File: config.mk
export PLATFORM = asap7
export DESIGN_NAME = pipelined_adder_param
export DESIGN_NICKNAME = d
export VERILOG_FILES = /design/src/rtl/pipelined_adder_pkg.sv /design/src/rtl/pipelined_adder_param_chunk.sv /design/src/rtl/pipelined_adder_param.sv
export SDC_FILE = /design/constraint.sdc
export NUM_CORES = 1
export LEC_CHECK = 0
export BUFFER_PORTS_ARGS = -buffer_cell BUFx2_ASAP7_75t_R
export CAP_MARGIN = 20
export CORE_UTILIZATION = 40
export CORNER = TC
export DETAILED_ROUTE_END_ITERATION = 10
export PLACE_DENSITY_LB_ADDON = 0.25
export SYNTH_ARGS = -nofsm -noshare
export SYNTH_HDL_FRONTEND = slang
export SYNTH_HIERARCHICAL = 1
export SYNTH_MINIMUM_KEEP_SIZE = 0
export SYNTH_SLANG_ARGS = --single-unit
File: constraint.sdc
# times in ps, capacitances in fF
create_clock -name clk -period 500 [get_ports clk]
set_input_delay 25 -clock clk [delete_from_list [all_inputs] [get_ports clk]]
set_output_delay 25 -clock clk [all_outputs]
set_load 2 [all_outputs]
File: src/rtl/pipelined_adder_pkg.sv
// Shared definitions for the chunked, carry-pipelined adder/subtractor.
package pipelined_adder_pkg;

    localparam logic OP_ADD = 1'b0;
    localparam logic OP_SUB = 1'b1;

    function automatic int chunk_w(input int width, input int stages);
        return width / stages;
    endfunction

    // Legal only when the width splits into equal, non-empty chunks.
    function automatic bit params_ok(input int width, input int stages);
        return (stages >= 1) && (stages <= width) && ((width % stages) == 0);
    endfunction

endpackage

File: src/rtl/pipelined_adder_param_chunk.sv
// One CW-bit slice of the carry chain: registered sum chunk, carry out and
// the carry into the slice MSB (only the top slice's tap feeds overflow).
module adder_chunk_stage #(
    parameter int CW = 8
) (
    input  logic          clk,
    input  logic          rst,
    input  logic          adv,
    input  logic [CW-1:0] a_i,
    input  logic [CW-1:0] b_i,
    input  logic          c_i,
    output logic [CW-1:0] r_o,
    output logic          c_o,
    output logic          cmsb_o
);

    logic [CW:0]   sum_w;
    logic [CW-1:0] r_q;
    logic          c_q;
    logic          cmsb_q;

    assign sum_w = {1'b0, a_i} + {1'b0, b_i} + {{CW{1'b0}}, c_i};

    always_ff @(posedge clk) begin
        if (rst) begin
            r_q    <= '0;
            c_q    <= 1'b0;
            cmsb_q <= 1'b0;
        end else if (adv) begin
            r_q    <= sum_w[CW-1:0];
            c_q    <= sum_w[CW];
            cmsb_q <= a_i[CW-1] ^ b_i[CW-1] ^ sum_w[CW-1];
        end
    end

    assign r_o    = r_q;
    assign c_o    = c_q;
    assign cmsb_o = cmsb_q;

endmodule

File: src/rtl/pipelined_adder_param.sv
// Valid/ready pipelined adder/subtractor: one CW-bit carry chunk per stage,
// operands skewed in and result chunks deskewed out so it accepts one op per cycle.
module pipelined_adder_param
    import pipelined_adder_pkg::*;
#(
    parameter int WIDTH  = 32,
    parameter int STAGES = 4
) (
    input  logic             clk,
    input  logic             rst,
    input  logic             in_valid,
    output logic             in_ready,
    input  logic [WIDTH-1:0] a,
    input  logic [WIDTH-1:0] b,
    input  logic             cin,
    input  logic             sub,
    output logic             out_valid,
    input  logic             out_ready,
    output logic [WIDTH-1:0] sum,
    output logic             cout,
    output logic             ovf
);

    localparam int CW = chunk_w(WIDTH, STAGES);

    if (!params_ok(WIDTH, STAGES)) begin : g_param_check
        $error("pipelined_adder_param: WIDTH must be a multiple of STAGES and STAGES >= 1");
    end

    logic              adv;
    logic [WIDTH-1:0]  b_eff;
    logic [STAGES:0]   carry;
    logic [STAGES-1:0] cmsb;
    logic [STAGES-1:0] vld_q;
    logic [STAGES-1:0] vld_d;

    // Whole pipeline moves in lockstep; a stalled output freezes every stage.
    assign adv      = !out_valid || out_ready;
    assign in_ready = adv;

    // Subtraction as A + ~B + ~borrow, so cout=1 means no borrow.
    assign b_eff    = (sub == OP_SUB) ? ~b : b;
    assign carry[0] = (sub == OP_SUB) ? ~cin : cin;

    for (genvar k = 0; k < STAGES; k++) begin : g_stage
        localparam int DSK = STAGES - 1 - k;

        logic [CW-1:0] a_stg;
        logic [CW-1:0] b_stg;
        logic [CW-1:0] r_stg;

        if (k == 0) begin : g_direct
            assign a_stg = a[CW-1:0];
            assign b_stg = b_eff[CW-1:0];
        end else begin : g_skew
            logic [CW-1:0] a_skew_q [k];
            logic [CW-1:0] b_skew_q [k];

            always_ff @(posedge clk) begin
                if (rst) begin
                    for (int j = 0; j < k; j++) begin
                        a_skew_q[j] <= '0;
                        b_skew_q[j] <= '0;
                    end
                end else if (adv) begin
                    a_skew_q[0] <= a[k*CW +: CW];
                    b_skew_q[0] <= b_eff[k*CW +: CW];
                    for (int j = 1; j < k; j++) begin
                        a_skew_q[j] <= a_skew_q[j-1];
                        b_skew_q[j] <= b_skew_q[j-1];
                    end
                end
            end

            assign a_stg = a_skew_q[k-1];
            assign b_stg = b_skew_q[k-1];
        end

        adder_chunk_stage #(
            .CW(CW)
        ) u_slice (
            .clk    (clk),
            .rst    (rst),
            .adv    (adv),
            .a_i    (a_stg),
            .b_i    (b_stg),
            .c_i    (carry[k]),
            .r_o    (r_stg),
            .c_o    (carry[k+1]),
            .cmsb_o (cmsb[k])
        );

        if (DSK == 0) begin : g_out_direct
            assign sum[k*CW +: CW] = r_stg;
        end else begin : g_deskew
            logic [CW-1:0] dsk_q [DSK];

            always_ff @(posedge clk) begin
                if (rst) begin
                    for (int j = 0; j < DSK; j++) begin
                        dsk_q[j] <= '0;
                    end
                end else if (adv) begin
                    dsk_q[0] <= r_stg;
                    for (int j = 1; j < DSK; j++) begin
                        dsk_q[j] <= dsk_q[j-1];
                    end
                end
            end

            assign sum[k*CW +: CW] = dsk_q[DSK-1];
        end
    end

    always_comb begin
        vld_d = vld_q;
        if (adv) begin
            vld_d[0] = in_valid;
            for (int i = 1; i < STAGES; i++) begin
                vld_d[i] = vld_q[i-1];
            end
        end
    end

    always_ff @(posedge clk) begin
        if (rst) begin
            vld_q <= '0;
        end else begin
            vld_q <= vld_d;
        end
    end

    assign out_valid = vld_q[STAGES-1];
    assign cout      = carry[STAGES];
    assign ovf       = carry[STAGES] ^ cmsb[STAGES-1];

endmodule

==> results of run 1 <==
[stage by stage]
step	std cells	total power, uW
5_1_grt	1309	1160
3_5_place_dp	1181	717
6_report	1309	1130
2_1_floorplan	1007	690
4_1_cts	1297	1140
3_3_place_gp	1181	716
[timing repair]
action,CTS,global route
hold endpoints to repair,52,13
setup buffers,0,0
setup endpoints to repair,0,0
hold buffers,84,12
[placed cells by master, fill, tap and decap left out, types with 11 or more instances in the layout]
master      n
OR2x2      52
BUFx10     17
XNOR2x2    25
AOI21x1    14
INVx1     157
OR3x1      11
BUFx2     202
DFFHQNx1  185
NOR2x1     11
AND2x2     12
NAND2x1   118
OA211x2   160
XOR2x2     45
OA21x2     32
AO21x1     28
[registers in the layout, summed over array words and instances, names as in the netlist]
signal,count
vld_q,4
g_stage.g_skew.a_skew_q,48
g_stage.u_slice/r_o,32
g_stage.g_skew.b_skew_q,48
g_stage.u_slice/c_o,4
g_stage.g_deskew.dsk_q,48
g_stage.u_slice/cmsb_o,1
[worst max-delay path: stages (launching register included)]
cell	delay [ps]
DFFHQNx1	62
NOR2x2	23
INVx6	27
INVx1	87
OR2x2	44
OAI22x1	12
AO21x1	31
NOR3x1	14
[worst paths after layout]
| path | from | endpoint | slack (ps) | cells after the start |
|---|---|---|---|---|
| worst max-delay path | vld_q[3] | g_stage[0].u_slice/r_o[7] | 129 | 7 |
| worst max register to register | vld_q[3] | g_stage[0].u_slice/r_o[7] | 129 | 7 |
| worst min-delay path | a[10] | g_stage[1].g_skew.a_skew_q[0][2] | 6 | 4 |
| worst min register to register | vld_q[2] | vld_q[3] | 54 | 1 |
[power breakdown]
group / internal [uW] / leakage [uW] / switching [uW]
combinational: 121 / 0.0871 / 91.9
sequential: 485 / 0.0415 / 16.0
clock: 237 / 0.00933 / 179
[routing by layer]
layer / up-vias / wire (um) / global-route usage
M7: - / 0 / 0
M6: 0 / 0 / 0
M5: 0 / 57 / 0.0178
M1: 3616 / - / -
M4: 60 / 134 / 0.0204
M3: 284 / 1030 / 0.126
M2: 4638 / 1050 / 0.170
[layout make-up]
cell class,count,area (um2)
tap,134,3.91
sequential,185,53.9
inverter,162,7.23
timing repair buffer,208,15.6
clock inverter,9,2.03
fill,1682,176
multi-input combinational,588,65.9
clock buffer,23,5.31
==> summary.txt, run 1 <==
Fmax: 2700 MHz
GPL Wtd Cong: 0.528
final setup margin: 129 ps
crit path max fanout: 84
critical path class: register to register
Nets: 1240
Port-buffer cells: 105
ant diodes: 0
worst skew pair latency: 88 ps
DIE WIDTH: 20.3 um
CORE AREA: 330 um2
Initial Utilization: 0.407
Post-Syn Area: 134 um2
row cnt: 67
synthesized area per cell: 0.133 um2
Syn. warnings: 39
Iter 0 DRT Violations: 272
DP Area: 140 um2
Clock Sinks: 185
Clock transition at path regs: 22 ps
CP Capture Type: register
Cells after Synth: 1007
final number of hold-violating endpoints: 0
setup tns final: 0 ps
max-slew violations: 0
Final Util: 0.466
Layout Cell Area excl Fill: 154 um2
share of layout cells above drive strength 1: 0.510
Die Area: 413 um2
DR vias/cell: 6.57
gr usage total: 0.0681
relative slew slack: 0.0982
RSZ-0062 raised after global routing: no
Worst EP required: 569 ps
first drt pass iteration count: 4
dpl ws: 141 ps
vias in the first global route: 7725
Final Setup Violations: 0
root buf cell: BUFx4
clk buf depth: 2
Least-Margin Pin Slew: 289 ps
Area growth syn-to-layout: 14.6%
CTS tree: done
Worst Skew: 7.80 ps
Die H: 20.3 um
clock buffer count from CTS: 17
min-delay worst type: primary input to register
Final min period: 371 ps
total gr overflow: 0
vias: 8598
Post-Route WL: 2270 um
synthesized net count: 1085
pwr/cell area: 7350 nW/um2
antenna viol nets, final: 0
Peak VDD IR: 2260 uV
I/O pin total: 106
Max Cap Viol: 0
leak pwr: 0.138 uW
largest net degree at the start of global routing: 132
H-tree Lvls: 4
status: finished, final reports clean
Hold WS: 5.99 ps
wire length per cell: 1.73 um
final period utilization: 0.741
dpl hpwl: 1560 um
Crit path arrival time: 440 ps
post-CTS resize count: 0
first-pass GRT wire length: 3700 um
# DRC: 0
Critical Path Start Type: register
Power figures use the tool's default switching activity.
==> inputs of run 2 (changes only) <==
==> constraint.sdc (replaced) <==
# times in ps, capacitances in fF
create_clock -name clk -period 310 [get_ports clk]
set_input_delay 15.5 -clock clk [delete_from_list [all_inputs] [get_ports clk]]
set_output_delay 15.5 -clock clk [all_outputs]
set_load 2 [all_outputs]
==> run 2 against run 1 <==
The flow now finishes with violations (negative setup slack). Critical path depth is 3 higher. Combinational power is 68% higher. Sequential share of layout area is 0.77 points lower. Maximum frequency is 18% higher. Count of clock-buffer cells in the layout is 1 higher. Sequential power is 61% higher. First-iteration DRC count is 13% lower. Global-route usage is 0.39 points higher. Non-clock buffer count is 50 higher. Cell count is 3.8% higher. Utilization is 1.1 points higher. Largest cell class unchanged.
==> summary.txt, run 2 (synthesized netlist as in run 1, its figures left out) <==
status: finished, violations left
failing checks: negative setup slack
Port-buffer cells: 105
min-delay worst type: primary input to register
Fmax: 3180 MHz
global-route M3 utilization: 0.139
fill count: 1656
slowest stage delay, CP: 55 ps
vias: 8843
pwr/cell area: 11600 nW/um2
Nets: 1291
Slowest-stage cell, CP: DFFHQNx1
part of the power in the clock network: 0.363
Post-Route WL: 2370 um
crit-path cells: INVx2, FAx1, INVx2, FAx1, INVx1, OA22x2, AO221x1, OA211x2, AO32x1, OA21x2
GPL Wtd Cong: 0.534
antenna viol nets, final: 0
Min-Delay Path Depth: 4
gr busiest metal: M2
M4 GRT Util: 0.0207
Initial Utilization: 0.407
DR vias/cell: 6.51
first-pass GRT wire length: 3910 um
Max Cap Viol: 0
setup tns final: -5.75 ps
Final Setup Violations: 2
final number of hold-violating endpoints: 0
Sw Ratio: 0.249
vias in the first global route: 8396
Clock Sinks: 185
clk buf depth: 2
dpl hpwl: 1630 um
register area: 53.9 um2
first drt pass iteration count: 4
final setup margin: -4.40 ps
Crit path arrival time: 394 ps
Final min period: 314 ps
RR Endpoint: g_stage[2].u_slice/c_o
I/O pin total: 106
crit path max fanout: 3
CORE AREA: 330 um2
Area growth syn-to-layout: 17.1%
worst hold endpoint: g_stage[1].g_skew.a_skew_q[0][7]
CP Capture Type: register
Logic pwr share: 0.195
R2R depth: 10
largest net degree at the start of global routing: 124
relative slew slack: 0.405
H-tree Lvls: 4
critical path class: register to register
Final Util: 0.477
root buf cell: BUFx4
RSZ-0062 raised after global routing: yes
total gr overflow: 0
hold wc startpoint: a[15]
ant diodes: 0
Critical Path Start Type: register
M2 usage: 0.173
Die H: 20.3 um
dpl ws: -4.09 ps
largest registers: g_stage.g_deskew.dsk_q x48, g_stage.g_skew.a_skew_q x48, g_stage.g_skew.b_skew_q x48
reg2reg setup slack: -4 ps
max-slew violations: 0
Die Area: 413 um2
worst skew pair latency: 87 ps
final period utilization: 1.01
# DRC: 0
DIE WIDTH: 20.3 um
Least-Margin Pin Slew: 190 ps
Clock transition at path regs: 18 ps
row cnt: 67
share of layout cells above drive strength 1: 0.534
wire length per cell: 1.75 um
most common cell after layout, fill and taps aside: BUFx2
multi-input logic area: 65.9 um2
gr usage total: 0.0720
Iter 0 DRT Violations: 236
clock buffer count from CTS: 17
Internal: 1380 uW
leak pwr: 0.145 uW
Worst EP required: 390 ps
most frequent cells in the layout: 228 x BUFx2, 185 x DFFHQNx1, 160 x OA211x2
RR Startpoint: g_stage[2].g_skew.a_skew_q[0][8]
net load switching power: 456 uW
Peak VDD IR: 4520 uV
Reg power frac: 0.442
Worst Skew: 7.04 ps
CTS tree: done
## run 2: changes by cell type in the layout (fill, tap and decap cells not counted), sizes merged
cell,previous run,this run
INV,166,169
CKINVDC,5,1
BUF,231,282
## run 2: cell type report
type | count | share of cell area
inverters | 162 | 0.0466
multi-input cells | 588 | 0.419
clock buffers | 24 | 0.0347
well taps | 134 | 0.0248
repair buffers | 258 | 0.125
repair inverters | 1 | 0.000556
clock inverters | 7 | 0.00611
flip-flops and latches | 185 | 0.343
## run 2: timing repair
action / CTS / global route
hold endpoints to repair: 57 / 6
setup buffers: 3 / 5
cloned: 1 / 0
pin swaps: 4 / 5
endpoints found under the setup margin: 5 / 5
gates resized for setup: 8 / 0
hold buffers: 115 / 6
## run 2: metal layers
metal,up-vias,routed length (um)
M7,-,0
M1,3717,-
M2,4808,1100
M4,54,130
M5,0,60
M6,0,0
M3,264,1080
## run 2: how the worst max path moves through the flow
stage | startpoint | endpoint | slack [ps] | cells past startpoint
final | g_stage[2].g_skew.a_skew_q[0][8] | g_stage[2].u_slice/c_o | -4 | 10
after global placement | sub | g_stage[0].u_slice/c_o | -3 | 11
after global routing | g_stage[1].u_slice/c_o | g_stage[2].u_slice/c_o | -20 | 10
after detailed placement | sub | g_stage[0].u_slice/c_o | -4 | 10
after floorplan | sub | g_stage[0].u_slice/c_o | -30 | 13
after CTS | g_stage[2].g_skew.a_skew_q[0][8] | g_stage[2].u_slice/c_o | -6 | 10
## run 2: power groups by stage
| stage | Combinational (uW) | Sequential [uW] | Clock, uW |
|---|---|---|---|
| after global routing | 377 | 811 | 693 |
| after floorplan | 283 | 832 | 0 |
| after global placement | 325 | 835 | 0 |
| after detailed placement | 326 | 835 | 0 |
| final | 357 | 809 | 666 |
| after CTS | 356 | 810 | 675 |
## run 2: worst max-delay path, delay by kind of cell (launching register included)
family / cells / cell delay [ps]
buffers and inverters: 3 / 46
flip-flops: 1 / 55
adder cells (fa/ha/maj): 2 / 56
AO/OA/AOI/OAI: 5 / 151
## run 2: stage by stage
step | std cells | hold WS [ps] | total power (uW) | instance area (um2)
6_report | 1359 | 4.76 | 1830 | 157
5_1_grt | 1359 | 0.0934 | 1880 | 157
4_1_cts | 1348 | 0.602 | 1840 | 157
3_5_place_dp | 1198 | 50.1 | 1160 | 141
3_3_place_gp | 1198 | 50.3 | 1160 | 141
2_1_floorplan | 1007 | 12.4 | 1110 | 135
==> inputs of run 3 (changes only) <==
--- a/config.mk
+++ b/config.mk
@@ -5,8 +5,11 @@
 export SDC_FILE = /design/constraint.sdc
 export NUM_CORES = 1
 export LEC_CHECK = 0
+export ABC_CLOCK_PERIOD_IN_PS = 310
 export BUFFER_PORTS_ARGS = -buffer_cell BUFx2_ASAP7_75t_R
 export CAP_MARGIN = 20
+export CELL_PAD_IN_SITES_DETAIL_PLACEMENT = 0
+export CELL_PAD_IN_SITES_GLOBAL_PLACEMENT = 1
 export CORE_UTILIZATION = 40
 export CORNER = TC
 export DETAILED_ROUTE_END_ITERATION = 10
==> run 3 against run 2 <==
The flow still finishes with violations (negative setup slack). Die area is the same. Non-clock buffer count fell by 4. Global-route usage grew 0.063 points. Worst hold slack worse by 0.64 ps. Setup slack lost 2.7 ps.
==> summary.txt, run 3 (synthesized netlist as in run 1, its figures left out) <==
status: finished, violations left
failing checks: negative setup slack
first-pass GRT wire length: 3920 um
Fmax: 3150 MHz
dpl hpwl: 1630 um
RR Startpoint: g_stage[1].u_slice/c_o
Least-Margin Pin Slew: 165 ps
ant diodes: 0
Clock Sinks: 185
CTS tree: done
largest registers: g_stage.g_deskew.dsk_q x48, g_stage.g_skew.a_skew_q x48, g_stage.g_skew.b_skew_q x48
Port-buffer cells: 105
final period utilization: 1.02
wire length per cell: 1.79 um
Nets: 1286
Critical Path Start Type: register
Crit path arrival time: 397 ps
share of layout cells above drive strength 1: 0.532
# DRC: 0
Hold WS: 4.12 ps
Worst EP required: 390 ps
H-tree Lvls: 4
DR vias/cell: 6.58
I/O pin total: 106
vias in the first global route: 8196
Clock transition at path regs: 21 ps
worst skew pair latency: 89 ps
min-delay worst type: primary input to register
clock buffer count from CTS: 17
DIE WIDTH: 20.3 um
crit path max fanout: 3
critical path class: register to register
final setup margin: -7.12 ps
total gr overflow: 0
Post-Route WL: 2420 um
setup tns final: -8.94 ps
DP Area: 141 um2
root buf cell: BUFx4
max-slew violations: 0
CP Capture Type: register
hold wc startpoint: a[6]
Initial Utilization: 0.407
gr usage total: 0.0726
Area growth syn-to-layout: 16.6%
antenna viol nets, final: 0
GPL Wtd Cong: 0.536
RSZ-0062 raised after global routing: yes
leak pwr: 0.144 uW
most frequent cells in the layout: 235 x BUFx2, 185 x DFFHQNx1, 160 x OA211x2
Iter 0 DRT Violations: 190
CORE AREA: 330 um2
Final min period: 317 ps
Peak VDD IR: 4320 uV
clk buf depth: 2
Final Util: 0.475
Max Cap Viol: 0
final number of hold-violating endpoints: 0
largest net degree at the start of global routing: 132
most common cell after layout, fill and taps aside: BUFx2
dpl ws: -4.74 ps
relative slew slack: 0.484
vias: 8905
Final Setup Violations: 2
Die Area: 413 um2
Layout Cell Area excl Fill: 157 um2
pwr/cell area: 11500 nW/um2
Worst Setup SP: g_stage[1].u_slice/c_o
Die H: 20.3 um
row cnt: 67
first drt pass iteration count: 4
Worst Skew: 8.29 ps
-- run 3: cell count changes in the layout (fill, tap and decap cells not counted), moves of 2 or more --
cell | before | now
INVx6 | 4 | 1
BUFx3 | 26 | 18
BUFx2 | 228 | 235
INVx5 | 1 | 3
BUFx6f | 4 | 1
-- run 3: critical path, stage by stage (launching register included) --
cell and delay [ps]:
DFFHQNx1 55, INVx2 12, FAx1 26, INVx2 15, FAx1 28, INVx1 18, OA22x2 30, AO221x1 28
OA211x2 39, AO32x1 30, OA21x2 24
-- run 3: path summary, 6_finish.rpt --
| kind | endpoint | cells after the start | slack [ps] |
|---|---|---|---|
| setup / recovery | g_stage[2].u_slice/c_o | 10 | -7 |
| hold / removal | g_stage[0].u_slice/r_o[6] | 5 | 4 |
| setup reg to reg | g_stage[2].u_slice/c_o | 10 | -7 |
| hold reg to reg | vld_q[3] | 1 | 57 |
-- run 3: cell type report --
cell class                      instances  area, um2
Tap cell                              134       3.91
Fill cell                            1712        173
Sequential cell                       185       53.9
Inverter                              162       7.51
Multi-Input combinational cell        588       65.9
Clock buffer                           26       5.42
Clock inverter                          5      0.496
Timing Repair Buffer                  254       19.5
-- run 3: stage by stage --
stage               total power, uW  std cells
global route                   1860       1354
finish                         1810       1354
detailed placement             1160       1195
CTS                            1810       1340
floorplan                      1110       1007
global placement               1160       1195
-- run 3: report_power, final --
group          total [uW]  leakage, uW  internal [uW]  switching, uW
registers             810       0.0415            784           25.8
logic                 357       0.0934            204            153
clock network         639      0.00875            373            266
-- run 3: timing repair --
action                                  in CTS  in global routing
setup buffers                                1                  0
hold buffers                               113                 14
endpoints found under the hold margin       55                 14
gates resized for setup                      6                  1
endpoints found under the setup margin       5                  9
pin swaps                                    8                  7
cloned                                       0                  0
-- run 3: per-layer routing --
| metal | vias up | GRT usage | part of all wire | wire [um] |
|---|---|---|---|---|
| M5 | 0 | 0.0193 | 0.024 | 58 |
| M6 | 0 | 0 | 0 | 0 |
| M3 | 308 | 0.137 | 0.46 | 1120 |
| M7 | - | 0 | 0 | 0 |
| M4 | 57 | 0.0233 | 0.060 | 145 |
| M1 | 3708 | - | - | - |
| M2 | 4832 | 0.176 | 0.45 | 1100 |
